$ cat src/rtl/decode_stage.sv
// Registered decode stage: splits fields, one-hot class, flags and extended immediate; 1-cycle latency.
// Two-entry buffer (main + skid) sustains full rate under back-pressure; in_ready comes straight from skid state.
module decode_stage #(
   parameter int ARCH_BITS   = 32,
   parameter bit MOVI_SIGNED = 1'b0
) (
   input  logic                 i_clk,
   input  logic                 i_rst,
   input  logic                 i_flush,
   input  logic                 i_in_valid,
   output logic                 o_in_ready,
   input  logic [31:0]          i_in_inst,
   input  logic [ARCH_BITS-1:0] i_in_pc,
   output logic                 o_out_valid,
   input  logic                 i_out_ready,
   output logic [ARCH_BITS-1:0] o_out_pc,
   output logic [6:0]           o_out_opcode,
   output logic [4:0]           o_out_dst,
   output logic [4:0]           o_out_src1,
   output logic [4:0]           o_out_src2,
   output logic [3:0]           o_out_class,
   output logic [ARCH_BITS-1:0] o_out_imm,
   output logic                 o_out_uses_src2,
   output logic                 o_out_writes_dst
);

   typedef struct packed {
      logic [ARCH_BITS-1:0] pc;
      logic [6:0]           opcode;
      logic [4:0]           dst;
      logic [4:0]           src1;
      logic [4:0]           src2;
      logic [3:0]           cls;
      logic [ARCH_BITS-1:0] imm;
      logic                 uses_src2;
      logic                 writes_dst;
   } bundle_t;

   bundle_t     w_dec;
   bundle_t     r_main;
   bundle_t     r_skid;
   logic        r_main_vld;
   logic        r_skid_vld;
   logic [19:0] w_b20;
   logic        w_movi_ext;
   logic        w_accept;
   logic        w_drain;

   assign w_b20      = {i_in_inst[24:20], i_in_inst[14:10], i_in_inst[9:0]};
   assign w_movi_ext = MOVI_SIGNED & i_in_inst[19];

   always_comb begin
      w_dec            = '0;
      w_dec.pc         = i_in_pc;
      w_dec.opcode     = i_in_inst[31:25];
      w_dec.dst        = i_in_inst[24:20];
      w_dec.src1       = i_in_inst[19:15];
      w_dec.src2       = i_in_inst[14:10];
      // class is the top two opcode bits, so every opcode lands in exactly one class
      case (i_in_inst[31:30])
         2'b00: begin
            w_dec.cls        = 4'b0001;
            w_dec.uses_src2  = 1'b1;
            w_dec.writes_dst = 1'b1;
         end
         2'b01: begin
            w_dec.cls        = 4'b0010;
            w_dec.writes_dst = 1'b1;
            w_dec.imm        = {{(ARCH_BITS-15){i_in_inst[14]}}, i_in_inst[14:0]};
         end
         2'b10: begin
            w_dec.cls        = 4'b0100;
            w_dec.imm        = {{(ARCH_BITS-20){w_b20[19]}}, w_b20};
         end
         default: begin
            w_dec.cls        = 4'b1000;
            w_dec.writes_dst = 1'b1;
            w_dec.imm        = {{(ARCH_BITS-20){w_movi_ext}}, i_in_inst[19:0]};
         end
      endcase
   end

   assign o_in_ready = ~r_skid_vld;
   assign w_accept   = i_in_valid & ~r_skid_vld;
   assign w_drain    = r_main_vld & i_out_ready;

   always_ff @(posedge i_clk) begin
      if (i_rst) begin
         r_main_vld <= 1'b0;
         r_skid_vld <= 1'b0;
         r_main     <= '0;
         r_skid     <= '0;
      end else if (i_flush) begin
         r_main_vld <= 1'b0;
         r_skid_vld <= 1'b0;
      end else if (w_drain) begin
         if (r_skid_vld) begin
            r_main <= r_skid;
            if (w_accept) begin
               r_skid <= w_dec;
            end else begin
               r_skid_vld <= 1'b0;
            end
         end else begin
            r_main     <= w_dec;
            r_main_vld <= w_accept;
         end
      end else if (!r_main_vld) begin
         r_main     <= w_dec;
         r_main_vld <= w_accept;
      end else if (w_accept) begin
         // main is stalled: park the new instruction in skid
         r_skid     <= w_dec;
         r_skid_vld <= 1'b1;
      end
   end

   assign o_out_valid      = r_main_vld;
   assign o_out_pc         = r_main.pc;
   assign o_out_opcode     = r_main.opcode;
   assign o_out_dst        = r_main.dst;
   assign o_out_src1       = r_main.src1;
   assign o_out_src2       = r_main.src2;
   assign o_out_class      = r_main.cls;
   assign o_out_imm        = r_main.imm;
   assign o_out_uses_src2  = r_main.uses_src2;
   assign o_out_writes_dst = r_main.writes_dst;

endmodule
$ cat config.mk
export PLATFORM = ihp-sg13g2
export DESIGN_NAME = decode_stage
export DESIGN_NICKNAME = d
export VERILOG_FILES = /design/src/rtl/decode_stage.sv
export SDC_FILE = /design/constraint.sdc
export NUM_CORES = 1
export LEC_CHECK = 0
export BUFFER_PORTS_ARGS = -buffer_cell sg13g2_buf_2
export CAP_MARGIN = 0
export CORE_ASPECT_RATIO = 0.75
export CORE_UTILIZATION = 30
export DETAILED_ROUTE_END_ITERATION = 12
export PLACE_DENSITY_LB_ADDON = 0.1
export SLEW_MARGIN = 20
export SYNTH_ARGS = -nofsm -noshare
export SYNTH_HDL_FRONTEND = slang
export SYNTH_SLANG_ARGS = --single-unit
$ cat constraint.sdc
create_clock -name i_clk -period 2.75 [get_ports i_clk]
set_input_delay 0.4125 -clock i_clk [delete_from_list [all_inputs] [get_ports i_clk]]
set_output_delay 0.4125 -clock i_clk [all_outputs]
set_load 0.03 [all_outputs]
# After elaboration in Yosys (flattened, before gate mapping)
# Cells that the tools add are included.
[op_classes]
bitwise_logic = 4
n_mul = 0
addsub = 0
n_div = 0
n_mux = 19
shift = 0
eq_ne = 5
magnitude_cmp = 0
n_reduce_logical = 7
[op_table]
columns = ["operator", "n"]
rows = [
  ["92-bit 2-to-1 mux", 7],
  ["32-bit one-hot mux with 3 select lines", 1],
  ["4-bit one-hot mux with 3 select lines", 1],
  ["1-bit 2-to-1 mux", 10],
  ["2-bit != test, second input constant", 2],
  ["2-bit AND reduction", 2],
  ["2-bit nonzero test", 2],
  ["3-bit AND reduction", 1],
  ["1-bit AND", 2],
  ["2-bit by 1-bit equality test with 1-bit output, second input constant", 1],
  ["2-bit equality test, second input constant", 1],
  ["2-bit zero test", 1],
  ["2-bit by 1-bit != test with 1-bit output, second input constant", 1],
  ["1-bit NOT", 2],
  ["2-bit OR reduction", 1],
]
[word_totals]
ff_bits = 186
output_inout_bits = 94
latchBits = 0
mem_bits_ro = 0
word_cells = 55
mem_count = 0
input_bits = 69
mem_bits_rw = 0

# Longest topological paths before layout
# Gate-level depths: netlist (run 1).
[logic_depth]
word_depth = 5
ltp_mapped = 8
ltp_nobuf = 4

# Least setup slack after synthesis (run 1)
# Ideal clock, no wire load.
[synth_path]
path_kind = "input to register"
start = "input i_out_ready"
end = "register r_skid[58] in the netlist's numbering"
path_slack_ns = 1.584
setup_ns = 0.126
arrival_time_ns = 1.040
n_path_buf = 3
required_ns = 2.624
cell_stages = 6
cell_sequence = "buf_4 > nor4_2 > buf_8 > buf_4 > nand2_1 > a21oi_1"
[synth_between]
elab_chain_len = 3
elab_cells_between_ends = 5
cone_classes = "eq/ne (1); mux (1); bitwise (1); reduce/logical (2)"
[synth_lines]
columns = ["element", "line", "rtl"]
rows = [
  ["start: declaration", "15", "input logic i_out_ready,"],
  ["1-bit AND (*)", "85", "assign w_drain = r_main_vld & i_out_ready;"],
  ["2-bit != test (no source line) / 2-bit nonzero test (equally long branches)", "-", ""],
  ["3-bit AND reduction (no source line)", "-", ""],
  ["end signal: assignment", "100", "r_skid <= w_dec;"],
  ["end signal: assignment", "113", "r_skid <= w_dec;"],
  ["end: declaration", "41", "bundle_t r_skid;"],
]
# Mark *: on every way between the ends. The rest lies on a longest branch, timed or not.
# A chain may end at the register's enable or synchronous reset.

# Worst setup path in the final report (run 1)
[layout_path]
start = "register r_main_vld (netlist: o_out_valid)"
end = "register r_skid[43] in the netlist's numbering"
[layout_between]
elab_chain_len = 3
elab_cells_between_ends = 5
cone_classes = "eq/ne (1); mux (1); bitwise (1); reduce/logical (2)"
[layout_lines]
columns = ["element", "line", "rtl"]
rows = [
  ["start: declaration", "42", "logic r_main_vld;"],
  ["start signal: assignment", "106", "r_main_vld <= w_accept;"],
  ["start signal: assignment", "110", "r_main_vld <= w_accept;"],
  ["1-bit AND", "85", ""],
  ["2-bit != test (no source line) / 2-bit nonzero test (equally long branches)", "-", ""],
  ["3-bit AND reduction (no source line)", "-", ""],
]
# Parallel ways exist; a longest one is shown, timed or not.

==> results.yml, run 1 <==
status:
  run_status: "complete, but fails checks"
  violations: "fanout limit"
hold_path:
  min_path_type: "in2reg"
die:
  rows: 49
  core_area_um2: 46200
  fp.dieW_um: 285
  initial_core_util_pct: 30.5
  pin_count: 163
  nWellTaps: 0
  dieArea_um2: 63600
  die_y_um: 223
cells_and_area:
  diodes: 0
  area_growth_pct: 28.9
  nNetsFinal: 1305
  stdcell_count: 1236
  post-route-util_pct: 39.3
  drive_gt1_share_pct: 17.6
clocking:
  cts_tree: "done"
  clk_pin_slew_worst_paths_ns: 0.03
  htreeDepth: 5
  cts-resized-gates: 0
  cts.sink_count: 162
  cts_setup_buffers: 0
  cts_buffers: 49
  clk-insertion-delay-late_ns: 0.37
  cts_buffer_depth: 3
  cts.root.buffer_cell: "buf_8"
  hold_buffers: 0
drt:
  avgRoutedWirePerCell_um: 26.4
  drtIter0Drc: 216
  drtPass1Iterations: 4
  ant_nets: 0
  drc: 0
  via_count: 6605
  vias_per_cell: 5.34
  totalWireLength_um: 32600
worst_setup_path:
  cpPeakStageDelay_ns: 0.26
  cp.required_ns: 2.99
  end_kind: "flop"
  r2r_slack_ns: 1.16
  cp-endpoint: "r_skid[43]$_SDFFE_PP0P_"
  crit_type: "reg2reg"
  worstRegToRegCells: 7
  reg2reg_from: "o_out_valid$_SDFFE_PP0P_"
  crit_start: "o_out_valid$_SDFFE_PP0P_"
  cpMaxStageDelayCell: "dfrbpq_1"
  cp_cell_sequence: "nand2_1 > nor4_2 > buf_1 > buf_1 > buf_1 > nand2_1 > a21oi_1"
  cp_common_cell: "buf_1"
  path_max_fanout: 8
  arrival_ns: 1.83
  cp-start-kind: "flop"
  r2r-end: "r_skid[43]$_SDFFE_PP0P_"
synthesis:
  yosysWarnings: 1
  synthFlopType: "dfrbpq_1"
  netlist_area_um2: 14100
  syn_inst: 848
  avgSynthCellArea_um2: 16.6
  ys_ff_latch: 162
  ys_seq_area_share_pct: 56.3
  synth_cell_types: 26
power:
  vdd_drop_max_uv: 12200
  power_density_nw_per_um2: 345
  leakage_uw: 1.84
  finalPower_uw: 6270
place:
  port-buffer-count: 162
  placed_cells: 1185
  finalWeightedCongestion: 0.493
  hpwl_um: 25400
sta:
  tightest_slew_ns: 0.480
  fin_tns_setup_ns: 0
  min_period_ns: 1.59
  fin_skew_ns: 0.00482
  slew_viol_final: 0
  setup_viol: 0
  drv_fanout: 1
  fin_crit_sh_pct: 57.8
  rsz0062_at_grt: "false"
  final_hold_viol_count: 0
  maxSlewHeadroom_pct: 80.9
  fmax_ghz: 0.629
global_route:
  grt_overflow_total: 0
  antenna_found_initial: 0
  grtUsageTotal_pct: 6.82
  grt_max_degree: 17
  grt_pass1_wl_um: 49800
  grt_pass1_vias: 7273
flow_run:
  maxCapViolations: 0
[layout by cell type, fill, tap and decap left out, types with 8 or more instances in the layout]
master,count
nand3_1,22
tiehi,162
nand2_1,148
and2_1,59
dfrbpq_1,162
a221oi_1,8
buf_8,33
and3_1,15
buf_2,167
o21ai_1,81
inv_1,8
a21oi_1,219
buf_16,16
buf_1,100
[cell usage after synthesis, drive strengths merged, types with 2 or more instances]
cell	instances	area, um2
a21o	5	63.5
a21oi	220	2000
a221oi	8	116
a22oi	3	32.5
and2	59	535
and3	15	191
buf	91	856
dfrbpq	162	7940
inv	6	32.7
mux2	7	127
nand2	148	1070
nand2b	3	27.2
nand3	22	200
nor2	6	43.5
nor2b	5	45.4
o21ai	81	735
or2	2	18.1
[how the worst min path moves through the flow]
stage	startpoint	end	slack, ns	cells past startpoint
2_1_floorplan	r_skid[37]$_SDFFE_PP0P_	r_skid[37]$_SDFFE_PP0P_	0.27	2
3_3_place_gp	r_skid[77]$_SDFFE_PP0P_	r_skid[77]$_SDFFE_PP0P_	0.29	2
3_5_place_dp	o_out_writes_dst$_SDFFE_PP0P_	o_out_writes_dst$_SDFFE_PP0P_	0.29	2
4_1_cts	i_in_pc[23]	r_skid[83]$_SDFFE_PP0P_	0.19	3
5_1_grt	i_in_pc[22]	r_skid[82]$_SDFFE_PP0P_	0.19	3
6_report	i_in_pc[16]	r_skid[76]$_SDFFE_PP0P_	0.22	3
[final cells by class]
type                       instances  area, um2
fill                            2954      28100
sequential                       162       7940
clock inverter                     2       10.9
timing repair buffer             267       2240
inverter                           6       32.7
clock buffer                      49       1500
tie                              162       1180
multi-input combinational        588       5270
[metrics by stage]
step           worst slack [ns]  hold slack [ns]  instance area, um2
2_1_floorplan              1.58            0.273               15300
3_3_place_gp              0.937            0.287               16700
3_5_place_dp              0.862            0.287               16700
4_1_cts                    1.17            0.187               18200
5_1_grt                   0.980            0.189               18200
6_report                   1.16            0.220               18200
[cells by family (layout without fill, tap and decap cells)]
group | after synthesis | after routing | synth area share [%]
buffers and inverters | 97 | 324 | 6.31
DFF | 162 | 162 | 56.3
muxes | 7 | 7 | 0.901
AOI/OAI and AO/OA | 317 | 317 | 20.9
and+or+nand+nor | 264 | 264 | 15.5
other | 1 | 162 | 0.0515
[where the power goes]
group          internal [uW]  switching, uW  total (uW)
combinational            133            267         400
sequential              3300           33.2        3330
clock                   1730            808        2540
[registers in the layout (all words and copies together), names as in the netlist]
| signal | flops |
|---|---|
| o_out_imm | 21 |
| o_out_src2 | 5 |
| o_out_uses_src2 | 1 |
| o_out_valid | 1 |
| o_out_src1 | 5 |
| o_out_opcode | 7 |
| o_out_dst | 5 |
| r_skid | 80 |
| o_out_writes_dst | 1 |
| o_out_class | 3 |
| r_skid_vld | 1 |
| o_out_pc | 32 |
[metal layers]
metal,wire (um),vias up,GRT usage (%)
Metal1,-,3636,-
Metal2,17000,2957,15.5
Metal3,15600,12,12.1
Metal4,19,0,0
Metal5,0,-,0
[worst max-delay path: cells and delay by family (launching register included)]
kind | cells | cell delay (ns)
buffers and inverters | 3 | 0.64
DFF | 1 | 0.26
AOI/OAI and AO/OA | 1 | 0.08
and+or+nand+nor | 3 | 0.49
Note: power is estimated with default switching activity, not from simulation.
==> run 2: changes to the inputs <==
Clock period 2.75 ns to 1.3 ns, I/O delays scaled along.
==> results.yml, run 2 (synthesis gave the netlist of run 1 again) <==
cells_and_area:
  stdcell_count: 1321
  area_growth_pct: 38.1
  diodes: 0
  final_cell_mix: "a21oi_1, buf_2, dfrbpq_1, tiehi, nand2_1"
  largest_register_ffs: 80
  nNetsFinal: 1390
  drive_gt1_share_pct: 20.0
  final_common_cell: "a21oi_1"
  regMostFlops: "r_skid"
worst_setup_path:
  crit_start: "r_skid_vld$_SDFFE_PP0P_"
  critPathBufInv: 3
  r2r_slack_ns: 0.12
  cp.required_ns: 1.11
  end_kind: "primary output"
  cpPeakStageDelay_ns: 0.25
  cp-start-kind: "flop"
  worst-path-stages: 3
  arrival_ns: 0.99
  reg2reg_from: "o_out_valid$_SDFFE_PP0P_"
  cp_cell_sequence: "inv_2 > buf_1 > buf_2"
  cpMaxStageDelayCell: "dfrbpq_1"
  crit_type: "reg2out"
  crit_family: "buffers and inverters"
  worstRegToRegCells: 7
  path_max_fanout: 8
sta:
  slew_viol_final: 0
  final_hold_viol_count: 0
  fmax_ghz: 0.845
  tightest_slew_ns: 0.227
  fin_skew_ns: 0.00445
  drv_fanout: 1
  min_period_ns: 1.18
  rsz0062_at_grt: "false"
  fin_tns_setup_ns: 0
  setup_viol: 0
  maxSlewHeadroom_pct: 91.0
  fin_crit_sh_pct: 91.0
flow_run:
  maxCapViolations: 0
drt:
  drtIter0Drc: 236
  ant_nets: 0
  drtPass1Iterations: 4
  vias_per_cell: 5.19
  avgRoutedWirePerCell_um: 25.3
  via_count: 6855
  totalWireLength_um: 33400
  drc: 0
status:
  run_status: "complete, but fails checks"
  violations: "fanout limit"
hold_path:
  min_from: "i_in_inst[16]"
  min_path_type: "in2reg"
  hold_depth: 3
clocking:
  cts_tree: "done"
  htreeDepth: 5
  cts.sink_count: 162
  cts_setup_buffers: 0
  cts_buffer_depth: 3
  clk-insertion-delay-late_ns: 0.37
  cts.root.buffer_cell: "buf_8"
  cts_buffers: 49
  clk_pin_slew_worst_paths_ns: 0.03
global_route:
  grtUsageTotal_pct: 6.98
  antenna_found_initial: 0
  grt_pass1_wl_um: 51000
  grt_overflow_total: 0
  grt_max_degree: 17
  grt_pass1_vias: 7499
die:
  initial_core_util_pct: 30.5
  die_y_um: 223
  dieArea_um2: 63600
  core_area_um2: 46200
  rows: 49
  pin_count: 163
  nWellTaps: 0
  fp.dieW_um: 285
power:
  p_sw_share_pct: 17.6
  power_density_nw_per_um2: 687
  p_clk_share_pct: 40.0
  vdd_drop_max_uv: 11200
  p_int_uw: 11000
  pwr-share-comb_pct: 7.3
  finalPower_uw: 13400
  power_frac_seq_pct: 52.6
  p_switching_uw: 2360
  leakage_uw: 1.78
place:
  port-buffer-count: 162
  hpwl_um: 26100
  placed_cells: 1220
  finalWeightedCongestion: 0.486
-- run 2: layer usage --
| layer | wire length [um] | global-route usage (%) |
|---|---|---|
| Metal5 | 0 | 0 |
| Metal3 | 15700 | 12.2 |
| Metal2 | 17600 | 16.1 |
| Metal4 | 99 | 0 |
-- run 2: area by class of cell --
type | instances | area, um2
clock buffer | 49 | 1500
clock inverter | 2 | 10.9
fill | 2896 | 26800
inverter | 6 | 34.5
multi-input combinational | 588 | 5270
sequential | 162 | 7940
tie | 162 | 1180
timing repair buffer | 352 | 3540
-- run 2: final timing paths --
| path | end |
|---|---|
| worst max-delay path | o_in_ready |
| worst min register to register | o_out_class[1]$_SDFFE_PP0P_ |
| worst min-delay path | r_skid[44]$_SDFFE_PP0P_ |
| worst max register to register | o_out_imm[11]$_SDFFE_PP0P_ |
-- run 2: through the flow --
step | hold slack (ns) | util (%) | instance area [um2] | setup WS (ns)
after floorplan | 0.273 | - | 15300 | 0.246
after global placement | 0.273 | 37.0 | 17100 | 0.103
after detailed placement | 0.275 | 37.0 | 17100 | 0.0543
after CTS | 0.000149 | 42.0 | 19400 | 0.0310
after global routing | 0.00402 | 42.1 | 19500 | 0.00306
final | 0.0225 | 42.1 | 19500 | 0.117
-- run 2: timing repair --
item / 4_1_cts / 5_1_grt
endpoints found under the hold margin: 50 / 1
hold buffers: 49 / 1
gates resized for setup: 0 / 8
endpoints found under the setup margin: 0 / 42
-- run 2: worst register-to-register path: cells and delay by family (launching register included) --
kind            cells  stage delay (ns)
simple gates        2             0.21
buf+inv             3             0.41
flops               1             0.25
compound gates      2             0.18
-- run 2: power by group through the flow --
stage	Combinational, uW	Clock [uW]	Sequential, uW
after CTS	998	5460	7040
after global placement	905	0	7100
after global routing	1090	5680	7050
after detailed placement	903	0	7100
final	983	5360	7040
after floorplan	351	0	7240
==> run 3: changes to the inputs <==
--- a/config.mk
+++ b/config.mk
@@ -12,2 +12,4 @@
 export DETAILED_ROUTE_END_ITERATION = 12
+export GPL_TIMING_DRIVEN = 0
+export MAX_ROUTING_LAYER = Metal4
 export PLACE_DENSITY_LB_ADDON = 0.1
==> constraint.sdc (replaced) <==
create_clock -name i_clk -period 1.3 [get_ports i_clk]
set_input_delay 0.26 -clock i_clk [delete_from_list [all_inputs] [get_ports i_clk]]
set_output_delay 0.26 -clock i_clk [all_outputs]
set_load 0.03 [all_outputs]
==> results.yml, run 3 (synthesis gave the netlist of run 1 again) <==
sta:
  fmax_ghz: 0.820
  fin_skew_ns: 0.00458
  setup_viol: 0
  rsz0062_at_grt: "false"
  maxSlewHeadroom_pct: 89.4
  fin_crit_sh_pct: 93.8
  slew_viol_final: 0
  drv_fanout: 1
  tightest_slew_ns: 0.265
  fin_tns_setup_ns: 0
  final_hold_viol_count: 0
  min_period_ns: 1.22
die:
  pin_count: 163
  initial_core_util_pct: 30.5
  fp.dieW_um: 285
  die_y_um: 223
  dieArea_um2: 63600
  rows: 49
  core_area_um2: 46200
  nWellTaps: 0
worst_setup_path:
  end_kind: "flop"
  r2r-end: "o_out_pc[11]$_SDFFE_PP0P_"
  path_max_fanout: 8
  reg2reg_from: "o_out_valid$_SDFFE_PP0P_"
  r2r_slack_ns: 0.09
  cp-start-kind: "primary input"
  arrival_ns: 1.47
  worstRegToRegCells: 9
  cp.required_ns: 1.55
  crit_type: "in2reg"
place:
  finalWeightedCongestion: 0.599
  hpwl_um: 30500
  placed_area_um2: 17200
  port-buffer-count: 160
cells_and_area:
  nNetsFinal: 1362
  final_cell_mix: "a21oi_1, buf_2, tiehi"
  regMostFlops: "r_skid"
  area_growth_pct: 34.6
  drive_gt1_share_pct: 22.2
  final_common_cell: "a21oi_1"
  design_area_um2: 19000
  nFillCells: 2928
  diodes: 0
  largest_register_ffs: 80
clocking:
  cts.sink_count: 162
  cts_buffers: 49
  cts_buffer_depth: 3
  cts.root.buffer_cell: "buf_8"
  cts_tree: "done"
  clk_pin_slew_worst_paths_ns: 0.03
  htreeDepth: 5
  clk-insertion-delay-late_ns: 0.37
drt:
  drtIter0Drc: 233
  drtPass1Iterations: 4
  drc: 0
  vias_per_cell: 5.43
  ant_nets: 0
  via_count: 7015
  totalWireLength_um: 38300
  avgRoutedWirePerCell_um: 29.6
global_route:
  antenna_found_initial: 0
  grt_overflow_total: 0
  grtUsageTotal_pct: 11.1
  grt_pass1_vias: 7870
  grt_max_degree: 17
  grt_pass1_wl_um: 56600
flow_run:
  maxCapViolations: 0
power:
  leakage_uw: 1.80
  power_density_nw_per_um2: 703
  vdd_drop_max_uv: 15700
status:
  run_status: "complete, but fails checks"
  violations: "fanout limit"
hold_path:
  min_to: "r_skid[60]$_SDFFE_PP0P_"
  min_path_type: "in2reg"
  hold_depth: 3
  min_from: "i_in_pc[0]"
run 3: cell types whose count changed in the layout (fill, tap and decap cells not counted), sizes merged:
cell         change
buf             +22
dlygate4sd3     -50
run 3: report_power, final:
group / switching (uW) / internal (uW) / total, uW
combinational: 618 / 322 / 940
sequential: 67.4 / 6970 / 7040
clock: 1720 / 3650 / 5370
run 3: metal layers:
| metal | track usage, % | vias up | routed length [um] |
|---|---|---|---|
| Metal1 | - | 3762 | - |
| Metal2 | 17.8 | 3197 | 19200 |
| Metal3 | 14.5 | 56 | 18900 |
| Metal4 | 0 | 0 | 261 |
| Metal5 | - | - | 0 |
run 3: worst max path at each step:
stage	startpoint	end	slack, ns	cells after the start
4_1_cts	r_skid_vld$_SDFFE_PP0P_	o_out_opcode[6]$_SDFFE_PP0P_	0.005	8
2_1_floorplan	o_out_valid$_SDFFE_PP0P_	r_skid[2]$_SDFFE_PP0P_	0.25	7
6_report	i_out_ready	o_out_src1[3]$_SDFFE_PP0P_	0.08	9
5_1_grt	o_out_valid$_SDFFE_PP0P_	o_out_uses_src2$_SDFFE_PP0P_	0.004	9
3_3_place_gp	i_out_ready	o_out_src1[2]$_SDFFE_PP0P_	-0.1	7
3_5_place_dp	i_out_ready	r_skid[58]$_SDFFE_PP0P_	-0.69	10
run 3: layout make-up:
class | instances | area (um2) | share of cell area, %
timing repair buffer | 234 | 2160 | 11.4
multi-input combinational | 588 | 5290 | 27.9
tie | 162 | 1180 | 6.19
clock buffer | 49 | 1500 | 7.92
buffer | 90 | 867 | 4.57
sequential | 162 | 7940 | 41.8
clock inverter | 2 | 10.9 | 0.0574
inverter | 6 | 32.7 | 0.172
run 3: what timing repair did:
action                                  4_1_cts  5_1_grt
hold buffers                                  0        0
endpoints found under the hold margin         0        0
pin swaps                                     1        1
setup buffers                                 1        0
gates resized for setup                      38       21
endpoints found under the setup margin      137      114
run 3: worst max-delay path: stages:
cell     delay (ns)
buf_2          0.08
buf_4          0.10
buf_1          0.18
nand3_1        0.12
buf_2          0.17
buf_1          0.14
buf_1          0.20
a21oi_1        0.14
a21oi_1        0.08
run 3: stage by stage:
step                std cells  setup slack (ns)  util (%)  total power (uW)  hold slack [ns]
floorplan                1009             0.246         -              7590            0.273
global placement         1169           -0.0966      36.2              7980            0.281
detailed placement       1242            -0.686      37.3              8020            0.283
CTS                      1294           0.00543      40.9             13400           0.0387
global route             1293           0.00397      41.1             13700           0.0430
finish                   1293            0.0803      41.1             13300           0.0709
